## src/rtl/jpu_exc_unit_pkg.sv

```systemverilog
// Shared pipeline types for the JPU core: per-instruction exception flags,
// exception codes, CP0 register numbers and the fault priority encoder.
package jpu;

  // Bit 10 (adel) is the highest-priority fault, bit 0 (fpe) the lowest.
  typedef struct packed {
    logic adel;
    logic ades;
    logic ibe;
    logic dbe;
    logic sys;
    logic bp;
    logic ri;
    logic cpu;
    logic ov;
    logic tr;
    logic fpe;
  } exceptions_s;

  typedef enum logic [4:0] {
    EXC_INT  = 5'd0,
    EXC_ADEL = 5'd4,
    EXC_ADES = 5'd5,
    EXC_IBE  = 5'd6,
    EXC_DBE  = 5'd7,
    EXC_SYS  = 5'd8,
    EXC_BP   = 5'd9,
    EXC_RI   = 5'd10,
    EXC_CPU  = 5'd11,
    EXC_OV   = 5'd12,
    EXC_TR   = 5'd13,
    EXC_FPE  = 5'd15
  } exc_code_e;

  typedef enum logic {
    ST_RUN   = 1'b0,
    ST_FLUSH = 1'b1
  } exc_state_e;

  localparam logic [4:0] CP0_BADVADDR = 5'd8;
  localparam logic [4:0] CP0_COUNT    = 5'd9;
  localparam logic [4:0] CP0_COMPARE  = 5'd11;
  localparam logic [4:0] CP0_STATUS   = 5'd12;
  localparam logic [4:0] CP0_CAUSE    = 5'd13;
  localparam logic [4:0] CP0_EPC      = 5'd14;

  // Falls through to EXC_INT when no fault flag is set.
  function automatic exc_code_e exc_winner(input exceptions_s e);
    exc_code_e c;
    if (e.adel)      c = EXC_ADEL;
    else if (e.ades) c = EXC_ADES;
    else if (e.ibe)  c = EXC_IBE;
    else if (e.dbe)  c = EXC_DBE;
    else if (e.sys)  c = EXC_SYS;
    else if (e.bp)   c = EXC_BP;
    else if (e.ri)   c = EXC_RI;
    else if (e.cpu)  c = EXC_CPU;
    else if (e.ov)   c = EXC_OV;
    else if (e.tr)   c = EXC_TR;
    else if (e.fpe)  c = EXC_FPE;
    else             c = EXC_INT;
    return c;
  endfunction

endpackage

```

## src/rtl/jpu_exc_unit_timer.sv

```systemverilog
// CP0 Count/Compare timer: prescaled Count, Compare match raises a sticky
// pending flag that only an MTC0 Compare clears.
module jpu_timer #(
  parameter logic [15:0] TIMER_PERIOD = 16'd100
) (
  input  logic        clk,
  input  logic        rst,
  input  logic        wr_count,
  input  logic        wr_compare,
  input  logic [31:0] wdata,
  output logic [31:0] count,
  output logic [31:0] compare,
  output logic        pend
);

  logic [15:0] presc_q, presc_d;
  logic [31:0] count_q, count_d;
  logic [31:0] compare_q, compare_d;
  logic        pend_q, pend_d;
  logic        tick_s;
  logic [31:0] count_inc_s;

  // A software Count write beats the prescaler increment and never signals a match.
  always_comb begin
    tick_s      = (presc_q == (TIMER_PERIOD - 16'd1));
    count_inc_s = count_q + 32'd1;
    presc_d     = presc_q;
    count_d     = count_q;
    compare_d   = compare_q;
    pend_d      = pend_q;
    if (wr_count) begin
      count_d = wdata;
      presc_d = 16'd0;
    end else if (tick_s) begin
      count_d = count_inc_s;
      presc_d = 16'd0;
    end else begin
      presc_d = presc_q + 16'd1;
    end
    if (wr_compare) begin
      compare_d = wdata;
      pend_d    = 1'b0;
    end else if (tick_s && !wr_count && (count_inc_s == compare_q)) begin
      pend_d = 1'b1;
    end else begin
      pend_d = pend_q;
    end
  end

  always_ff @(posedge clk) begin
    if (rst) begin
      presc_q   <= 16'd0;
      count_q   <= 32'd0;
      compare_q <= 32'd0;
      pend_q    <= 1'b0;
    end else begin
      presc_q   <= presc_d;
      count_q   <= count_d;
      compare_q <= compare_d;
      pend_q    <= pend_d;
    end
  end

  assign count   = count_q;
  assign compare = compare_q;
  assign pend    = pend_q;

endmodule

```

## src/rtl/jpu_exc_unit.sv

```systemverilog
// CP0-lite exception controller beside MEM: prioritises faults/interrupts,
// latches Cause/EPC/BadVAddr/Status and redirects the PC for one flush cycle.
module jpu_exc_unit
  import jpu::*;
#(
  parameter logic [31:0] EXC_VECTOR   = 32'h0000_0080,
  parameter logic [15:0] TIMER_PERIOD = 16'd100,
  parameter int          N_IRQ        = 6
) (
  input  logic             clk,
  input  logic             rst,
  input  logic [10:0]      exc_i,
  input  logic             exc_valid_i,
  input  logic [31:0]      pc_i,
  input  logic             bd_i,
  input  logic [31:0]      badaddr_i,
  input  logic             eret_i,
  input  logic [N_IRQ-1:0] irq_i,
  input  logic [4:0]       cp0_addr_i,
  input  logic             cp0_we_i,
  input  logic [31:0]      cp0_wdata_i,
  output logic [31:0]      cp0_rdata_o,
  output logic             flush_o,
  output logic             redirect_o,
  output logic [31:0]      redirect_pc_o
);

  exc_state_e  state_q;
  logic        flush_q, redirect_q;
  logic [31:0] redirect_pc_q;
  logic [7:0]  im_q;
  logic        exl_q, ie_q, bd_q;
  logic [1:0]  ip_sw_q;
  exc_code_e   exccode_q;
  logic [31:0] epc_q, badvaddr_q;

  exceptions_s exc_s;
  exc_code_e   winner_s;
  logic [7:0]  ip_s;
  logic        int_pend_s, take_exc_s, take_eret_s, cp0_wr_s;
  logic        wr_count_s, wr_compare_s;
  logic [31:0] count_s, compare_s;
  logic        timer_pend_s;

  jpu_timer #(
    .TIMER_PERIOD(TIMER_PERIOD)
  ) u_timer (
    .clk        (clk),
    .rst        (rst),
    .wr_count   (wr_count_s),
    .wr_compare (wr_compare_s),
    .wdata      (cp0_wdata_i),
    .count      (count_s),
    .compare    (compare_s),
    .pend       (timer_pend_s)
  );

  // Hardware IP bits follow the live lines; irq_i[5] shares IP[7] with the timer.
  always_comb begin
    exc_s        = exc_i;
    winner_s     = exc_winner(exc_s);
    ip_s         = {timer_pend_s | irq_i[5], irq_i[4:0], ip_sw_q};
    int_pend_s   = (|(ip_s & im_q)) & ie_q & ~exl_q;
    take_exc_s   = (state_q == ST_RUN) & exc_valid_i & ((|exc_i) | int_pend_s);
    take_eret_s  = (state_q == ST_RUN) & exc_valid_i & eret_i & ~take_exc_s;
    cp0_wr_s     = (state_q == ST_RUN) & exc_valid_i & cp0_we_i & ~take_exc_s & ~take_eret_s;
    wr_count_s   = cp0_wr_s & (cp0_addr_i == CP0_COUNT);
    wr_compare_s = cp0_wr_s & (cp0_addr_i == CP0_COMPARE);
  end

  always_ff @(posedge clk) begin
    if (rst) begin
      state_q       <= ST_RUN;
      flush_q       <= 1'b0;
      redirect_q    <= 1'b0;
      redirect_pc_q <= 32'd0;
      im_q          <= 8'd0;
      exl_q         <= 1'b0;
      ie_q          <= 1'b0;
      bd_q          <= 1'b0;
      ip_sw_q       <= 2'd0;
      exccode_q     <= EXC_INT;
      epc_q         <= 32'd0;
      badvaddr_q    <= 32'd0;
    end else begin
      case (state_q)
        ST_RUN: begin
          if (take_exc_s) begin
            exccode_q <= winner_s;
            exl_q     <= 1'b1;
            // A nested exception keeps the original return point.
            if (!exl_q) begin
              epc_q <= bd_i ? (pc_i - 32'd4) : pc_i;
              bd_q  <= bd_i;
            end
            if ((winner_s == EXC_ADEL) || (winner_s == EXC_ADES)) begin
              badvaddr_q <= badaddr_i;
            end
            flush_q       <= 1'b1;
            redirect_q    <= 1'b1;
            redirect_pc_q <= EXC_VECTOR;
            state_q       <= ST_FLUSH;
          end else if (take_eret_s) begin
            exl_q         <= 1'b0;
            flush_q       <= 1'b1;
            redirect_q    <= 1'b1;
            redirect_pc_q <= epc_q;
            state_q       <= ST_FLUSH;
          end else if (cp0_wr_s) begin
            case (cp0_addr_i)
              CP0_BADVADDR: badvaddr_q <= cp0_wdata_i;
              CP0_STATUS: begin
                im_q  <= cp0_wdata_i[15:8];
                exl_q <= cp0_wdata_i[1];
                ie_q  <= cp0_wdata_i[0];
              end
              CP0_CAUSE:    ip_sw_q <= cp0_wdata_i[9:8];
              CP0_EPC:      epc_q   <= cp0_wdata_i;
              default:      ;
            endcase
          end
        end
        ST_FLUSH: begin
          flush_q    <= 1'b0;
          redirect_q <= 1'b0;
          state_q    <= ST_RUN;
        end
        default: begin
          flush_q    <= 1'b0;
          redirect_q <= 1'b0;
          state_q    <= ST_RUN;
        end
      endcase
    end
  end

  // MFC0 read port.
  always_comb begin
    cp0_rdata_o = 32'd0;
    case (cp0_addr_i)
      CP0_BADVADDR: cp0_rdata_o = badvaddr_q;
      CP0_COUNT:    cp0_rdata_o = count_s;
      CP0_COMPARE:  cp0_rdata_o = compare_s;
      CP0_STATUS:   cp0_rdata_o = {16'h0000, im_q, 6'b000000, exl_q, ie_q};
      CP0_CAUSE:    cp0_rdata_o = {bd_q, 15'h0000, ip_s, 1'b0, exccode_q, 2'b00};
      CP0_EPC:      cp0_rdata_o = epc_q;
      default:      cp0_rdata_o = 32'd0;
    endcase
  end

  assign flush_o       = flush_q;
  assign redirect_o    = redirect_q;
  assign redirect_pc_o = redirect_pc_q;

endmodule

```

## config.mk

```make
export PLATFORM = ihp-sg13g2
export DESIGN_NAME = jpu_exc_unit
export DESIGN_NICKNAME = d
export VERILOG_FILES = /design/src/rtl/jpu_exc_unit_pkg.sv /design/src/rtl/jpu_exc_unit_timer.sv /design/src/rtl/jpu_exc_unit.sv
export SDC_FILE = /design/constraint.sdc
export NUM_CORES = 1
export LEC_CHECK = 0
export BUFFER_PORTS_ARGS = -buffer_cell sg13g2_buf_2
export CAP_MARGIN = 20
export CORE_ASPECT_RATIO = 0.75
export CORE_MARGIN = 17
export CORE_UTILIZATION = 59
export DETAILED_ROUTE_END_ITERATION = 7
export PLACE_DENSITY = 0.83
export SYNTH_ARGS = -nofsm -noshare
export SYNTH_HDL_FRONTEND = slang
export SYNTH_SLANG_ARGS = --single-unit
```

## constraint.sdc

```tcl
create_clock -name clk -period 3.1 [get_ports clk]
set_clock_uncertainty 0.2 [all_clocks]
set_input_delay 0.93 -clock clk [delete_from_list [all_inputs] [get_ports clk]]
set_output_delay 0.93 -clock clk [all_outputs]
set_load 0.1 [all_outputs]
```

==> results of run 1 <==
-- routing by layer --
layer	wire length [um]	GRT usage (%)	vias to the layer above
Metal5	185	0.0733	-
Metal4	5060	1.23	18
Metal3	24800	22.5	714
Metal2	27400	34.4	5571
Metal1	-	-	6047
-- final cells by class --
cell class              count  area [um2]  area share, %
multi-input cells        1164       11100           39.4
flip-flops and latches    196        9600           34.2
repair buffers            356        4350           15.5
clock buffers              49        1500           5.36
tie cells                 196        1420           5.07
inverters                  22         120          0.427
clock inverters             4        21.8         0.0776
-- registers in the layout (all words and copies together) (netlist names) --
signal,flops
badvaddr_q,32
bd_q,1
epc_q,32
exccode_q,4
exl_q,1
ie_q,1
im_q,8
ip_sw_q,2
redirect_o,1
redirect_pc_o,32
state_q,1
u_timer.compare,32
u_timer.count,32
u_timer.pend,1
u_timer.presc_q,16
-- per-stage QoR --
stage	area (um2)	util [%]
floorplan	23600	-
global placement	26400	72.8
detailed placement	26400	72.8
CTS	28000	77.1
global route	28100	77.4
finish	28100	77.4
-- worst max-delay path by stage --
stage	cells after the start	slack (ns)	to
final	10	0.05	cp0_rdata_o[10]
after global routing	10	-0.007	cp0_rdata_o[14]
after CTS	10	0.006	cp0_rdata_o[30]
after detailed placement	10	-0.01	cp0_rdata_o[4]
after global placement	10	0.01	cp0_rdata_o[5]
after floorplan	7	-0.23	cp0_rdata_o[15]
-- layout by cell type, fill, tap and decap left out, types with 22 or more instances in the layout --
master and n:
a22oi_1 80, a21oi_1 131, nor2_1 144, nand3_1 31, nor3_1 81, nor4_1 24
nand4_1 22, buf_1 130, xor2_1 44, xnor2_1 55, nand2b_1 23, buf_2 176
and3_1 32, buf_16 48, nand2_1 317, tiehi 196, o21ai_1 61, inv_1 26
buf_8 44, dfrbpq_1 196
-- worst register-to-register path: cells and delay by family (launching register included) --
| family | cells | stage delay [ns] |
|---|---|---|
| flip-flops | 1 | 0.27 |
| AND/OR/NAND/NOR | 4 | 1.16 |
| XOR/XNOR | 1 | 0.19 |
| AO/OA/AOI/OAI | 3 | 0.36 |
-- repair_timing --
item,4_1_cts,5_1_grt
endpoints found under the setup margin,6,30
hold endpoints to repair,0,0
gates cloned,0,0
resized for setup,4,19
setup buffers,1,4
pin swaps,1,5
-- where the power goes --
group          switching, W  internal (W)  total, W
Sequential        0.0000448       0.00352   0.00356
Combinational      0.000300      0.000171  0.000472
Clock              0.000804       0.00154   0.00234
Total               0.00115       0.00523   0.00638
-- kinds of logic after synthesis --
group,Yosys count,share of synthesized area [%]
simple gates,770,29.5
mux,18,1.49
other cells,1,0.0328
xor+xnor,99,6.49
compound gates,277,12.1
buf+inv,167,6.98
flops,196,43.4
==> results.yml, run 1 <==
outcome:
  status: "complete, but fails checks"
  violations: "max-fanout violations"
global_routing:
  antenna_found_initial: 0
  grt_use_total_pct: 14.3
  grt_overflow: 0
  grt_pass1_vias: 12250
  grt_pass1_wl_mm: 87.1
  grt_max_degree: 17
route:
  num_vias: 12350
  vias_per_cell: 6.22
  wl_mm: 57.4
  wire_per_inst_um: 28.9
  drt_iter0_drc: 1023
  drc_errors: 0
  drtPass1Iterations: 5
  ant_nets: 0
worst_setup_path:
  worstSetupStartpointType: "input pin"
  crit_chain: "buf_2, nor2b_2, inv_1, nor4_1, buf_2, buf_4, buf_2, a22oi_1, nand3_1, buf_16"
  critPathMaxFanout: 8
  crit_top_cell: "buf_2"
  crit_path_end_kind: "output pin"
  crit_type: "in -> out"
  timing.rr.start: "u_timer.count[1]"
  reg2reg_depth: 8
  worstSetupStartpoint: "cp0_addr_i[3]"
  r2r_slack_ns: 0.80
  rr_endpoint: "u_timer.pend"
  critical_path.max_stage_delay_ns: 0.13
  crit_arrival_ns: 1.92
  cp_slowest_cell: "buf_2"
  worstPathRequired_ns: 1.97
  critPathTopFamily: "buffers and inverters"
  crit_buf_inv: 6
sta:
  fin_ws_ns: 0.0460
  max_freq_ghz: 0.327
  hold_violations: 0
  hold_slack_ns: 0.0931
  tightest_slew_ns: 0.524
  maxSlewViolCount: 0
  setup_violations: 0
  maxSlewHeadroom_pct: 79.1
  drv_fanout: 1
  post-route-period-util_pct: 98.5
  fin_crit_ns: 3.05
  fin_setup_tns_ns: 0
logic_synthesis:
  syn_inst: 1528
  yosys-top-cells-count: "nand2_1 (328), dfrbpq_1 (196), nor2_1 (145)"
  synth.distinct_cells: 38
  avgSynthCellArea_um2: 14.5
  yosysMostFrequentCell: "nand2_1"
  yosys_warnings: 1
  syn_area_um2: 22100
  synth-seq-cells: 196
  yosysTopAreaCellShare_pct: 43.4
  synth_top_area_cell: "dfrbpq_1"
  synthFlopType: "dfrbpq_1"
  ys_top_cells_by_area: "dfrbpq_1 (43%), nand2_1 (11%), a21oi_1 (5.4%)"
  yosysSeqAreaShare_pct: 43.4
cells_and_area:
  drive_gt1_share_pct: 15.5
  finalNonFillerCells: 1987
  syn2layout_area_growth_pct: 26.8
  fillers: 1558
  fin_nets: 2109
  antennaDiodeCount: 0
floorplanning:
  die_h_um: 202
  io_pins: 190
  dieArea_um2: 52000
  die_w_um: 258
  start_util_pct: 61.0
  core_um2: 36300
  nWellTaps: 0
  rows: 43
worst_hold_path:
  hp-class: "reg -> reg"
  hold_path.startpoint: "redirect_pc_o[28]"
  hold_path_depth: 2
  min_to: "redirect_pc_o[28]"
placement:
  dpl_worst_slack_ns: -0.0136
  dp_hpwl_mm: 45.9
  place_inst: 1929
  routabilityCongestion: 0.590
  portBuffers: 189
clock_tree:
  clk_pin_slew_ns: 0.03
  clk_path_buf_depth: 3
  cts.sinks: 196
  tritoncts: "done"
  htree_levels: 5
  insertion_delay_ns: 0.39
  hold_buffers: 0
  cts_root_buffer: "buf_8"
  numCtsBuffers: 49
pwr:
  powerDensity_nw_per_um2: 227
  finalPower_w: 0.00638
  power.leakage_nw: 717
  vdd_drop_max_mv: 6.39
flow_run:
  maxCapViolCount: 0
Power figures use the tool's default switching activity.
==> run 2: changes to the inputs <==
--- a/config.mk
+++ b/config.mk
@@ -5,11 +5,12 @@
 export SDC_FILE = /design/constraint.sdc
 export NUM_CORES = 1
 export LEC_CHECK = 0
+export ABC_AREA = 1
 export BUFFER_PORTS_ARGS = -buffer_cell sg13g2_buf_2
 export CAP_MARGIN = 20
-export CORE_ASPECT_RATIO = 0.75
+export CORE_ASPECT_RATIO = 2
 export CORE_MARGIN = 17
-export CORE_UTILIZATION = 59
+export CORE_UTILIZATION = 58
 export DETAILED_ROUTE_END_ITERATION = 7
 export PLACE_DENSITY = 0.83
 export SYNTH_ARGS = -nofsm -noshare
==> run 2 against run 1 <==
The run still ends with max-fanout violations unresolved. First-iteration DRC count rose by 32%. Worst hold slack got worse by 0.018 ns. Combinational power rose by 1%. Register-to-register slack got worse by 0.65 ns. Routed wire length rose by 0.49%. Cell count rose by 2.0%. Clock power barely moved. Setup slack got worse by 0.040 ns. Largest cell class is now sequential cells. Largest power group unchanged. Highest routed layer unchanged.
==> results.yml, run 2 <==
outcome:
  status: "complete, but fails checks"
  violations: "max-fanout violations"
worst_hold_path:
  hp-class: "reg -> reg"
  hold_path.startpoint: "u_timer.presc_q[0]"
  min_to: "u_timer.presc_q[0]"
  hold_path_depth: 1
logic_synthesis:
  syn_area_um2: 20500
  synth.distinct_cells: 29
  yosysMostFrequentCell: "nand2_1"
  syn_inst: 1472
  yosysSeqAreaShare_pct: 46.8
  yosys_warnings: 1
  avgSynthCellArea_um2: 13.9
  synth-seq-cells: 196
  synthFlopType: "dfrbpq_1"
  yosys-top-cells-count: "nand2_1 (244), a21oi_1 (237), dfrbpq_1 (196)"
  yosysTopAreaCellShare_pct: 46.8
  synth_top_area_cell: "dfrbpq_1"
  ys_top_cells_by_area: "dfrbpq_1 (47%), a21oi_1 (10%), nand2_1 (8.6%)"
global_routing:
  grt_pass1_wl_mm: 84.6
  grt_pass1_vias: 11923
  antenna_found_initial: 0
  grt_use_total_pct: 15.0
  grt_max_degree: 17
  grt_overflow: 0
pwr:
  combPwrFrac_pct: 7.5
  power.leakage_nw: 653
  vdd_drop_max_mv: 4.86
  p_clk_share_pct: 36.5
  power.internal_w: 0.00522
  power_frac_seq_pct: 56.0
  p_sw_w: 0.00115
  powerDensity_nw_per_um2: 232
  switching_share_pct: 18.1
floorplanning:
  rows: 69
  die_w_um: 167
  nWellTaps: 0
  die_h_um: 300
  core_um2: 34600
  dieArea_um2: 50100
  start_util_pct: 59.3
  io_pins: 190
clock_tree:
  insertion_delay_ns: 0.38
  cts_root_buffer: "buf_8"
  htree_levels: 5
  clk_pin_slew_ns: 0.03
  cts.sinks: 196
  clk_path_buf_depth: 3
  tritoncts: "done"
  numCtsBuffers: 49
sta:
  hold_violations: 0
  fin_setup_tns_ns: 0
  fin_ws_ns: 0.00623
  rsz0062_at_grt: "yes"
  setup_violations: 0
  fin_crit_ns: 3.09
  tightest_slew_ns: 0.281
  drv_fanout: 1
  maxSlewViolCount: 0
  maxSlewHeadroom_pct: 88.8
  max_freq_ghz: 0.323
  post-route-period-util_pct: 99.8
placement:
  dp_hpwl_mm: 45.9
  routabilityCongestion: 0.554
  portBuffers: 189
  dpl_worst_slack_ns: -0.154
  place_area_um2: 25600
  place_inst: 1934
route:
  drc_errors: 0
  ant_nets: 0
  wire_per_inst_um: 28.5
  vias_per_cell: 6.39
  drt_iter0_drc: 1349
  wl_mm: 57.7
  num_vias: 12946
  drtPass1Iterations: 5
worst_setup_path:
  crit_path_end_kind: "output pin"
  rr_endpoint: "u_timer.pend"
  worstPathRequired_ns: 1.97
  timing.rr.start: "u_timer.count[2]"
  reg2reg_depth: 23
  crit_type: "in -> out"
  crit_arrival_ns: 1.96
  critPathMaxFanout: 6
  worstSetupStartpointType: "input pin"
  r2r_slack_ns: 0.15
cells_and_area:
  antennaDiodeCount: 0
  finalNonFillerCells: 2026
  drive_gt1_share_pct: 16.4
  syn2layout_area_growth_pct: 34.3
  final_common_cell: "a21oi_1"
  design_area_um2: 27500
  fin_nets: 2148
  fillers: 1402
  most-common-layout-cells: "a21oi_1 (237), nand2_1 (235), tiehi (196)"
flow_run:
  maxCapViolCount: 0
[run 2: power by group through the flow]
stage | sequential, W | combinational, W | clock (W)
2_1_floorplan | 0.00360 | 0.000232 | 0
3_3_place_gp | 0.00360 | 0.000441 | 0
3_5_place_dp | 0.00360 | 0.000451 | 0
4_1_cts | 0.00357 | 0.000456 | 0.00233
5_1_grt | 0.00358 | 0.000518 | 0.00243
6_report | 0.00357 | 0.000477 | 0.00233
[run 2: cell families after synthesis]
family,count (synthesis),share of synthesized area [%]
compound gates,469,21.8
other cells,1,0.0354
flops,196,46.8
simple gates,527,21.1
buf+inv,239,7.44
xor+xnor,40,2.83
[run 2: worst max-delay path by stage]
stage               depth (start not counted)  slack [ns]              end             start
floorplan                                   6       -0.15  cp0_rdata_o[14]     cp0_addr_i[3]
global placement                           24       -0.08     u_timer.pend          irq_i[2]
detailed placement                         24       -0.15     u_timer.pend          irq_i[2]
CTS                                         9        0.02  cp0_rdata_o[28]     cp0_addr_i[4]
global route                               26       -0.07     u_timer.pend  u_timer.count[3]
finish                                      9       0.006  cp0_rdata_o[18]     cp0_addr_i[3]
[run 2: final cells by class]
class	count	area (um2)	area share [%]
Clock buffer	49	1500	5.46
Clock inverter	4	21.8	0.0791
Inverter	141	777	2.82
Multi-Input combinational cell	1036	9470	34.4
Sequential cell	196	9610	34.9
Tie cell	196	1420	5.17
Timing Repair Buffer	404	4740	17.2
[run 2: layer usage]
layer	vias to the layer above	wire length, um	part of all wire [%]	GRT usage (%)
Metal1	6081	-	-	-
Metal2	5848	27100	47	39.9
Metal3	995	22300	39	20.0
Metal4	22	8170	14	3.22
Metal5	-	104	0.18	0
[run 2: timing repair]
| action | CTS | global route |
|---|---|---|
| endpoints found under the setup margin | 1 | 36 |
| pin swaps | 1 | 15 |
| setup buffers | 1 | 38 |
| hold buffers | 0 | 0 |
| gates resized for setup | 0 | 18 |
[run 2: through the flow]
stage / hold WS, ns / utilization [%] / power, W
floorplan: 0.0463 / - / 0.00383
finish: 0.0751 / 79.7 / 0.00638
global placement: 0.0588 / 74.1 / 0.00404
global route: 0.0861 / 79.7 / 0.00652
CTS: 0.0762 / 78.5 / 0.00635
detailed placement: 0.0651 / 74.1 / 0.00405
[run 2: worst max-delay path, stage by stage]
cell,delay [ns]
buf_2,0.06
nor2b_2,0.13
inv_2,0.06
nor2_2,0.18
buf_8,0.14
buf_1,0.11
a22oi_1,0.10
nand2_1,0.12
buf_16,0.12
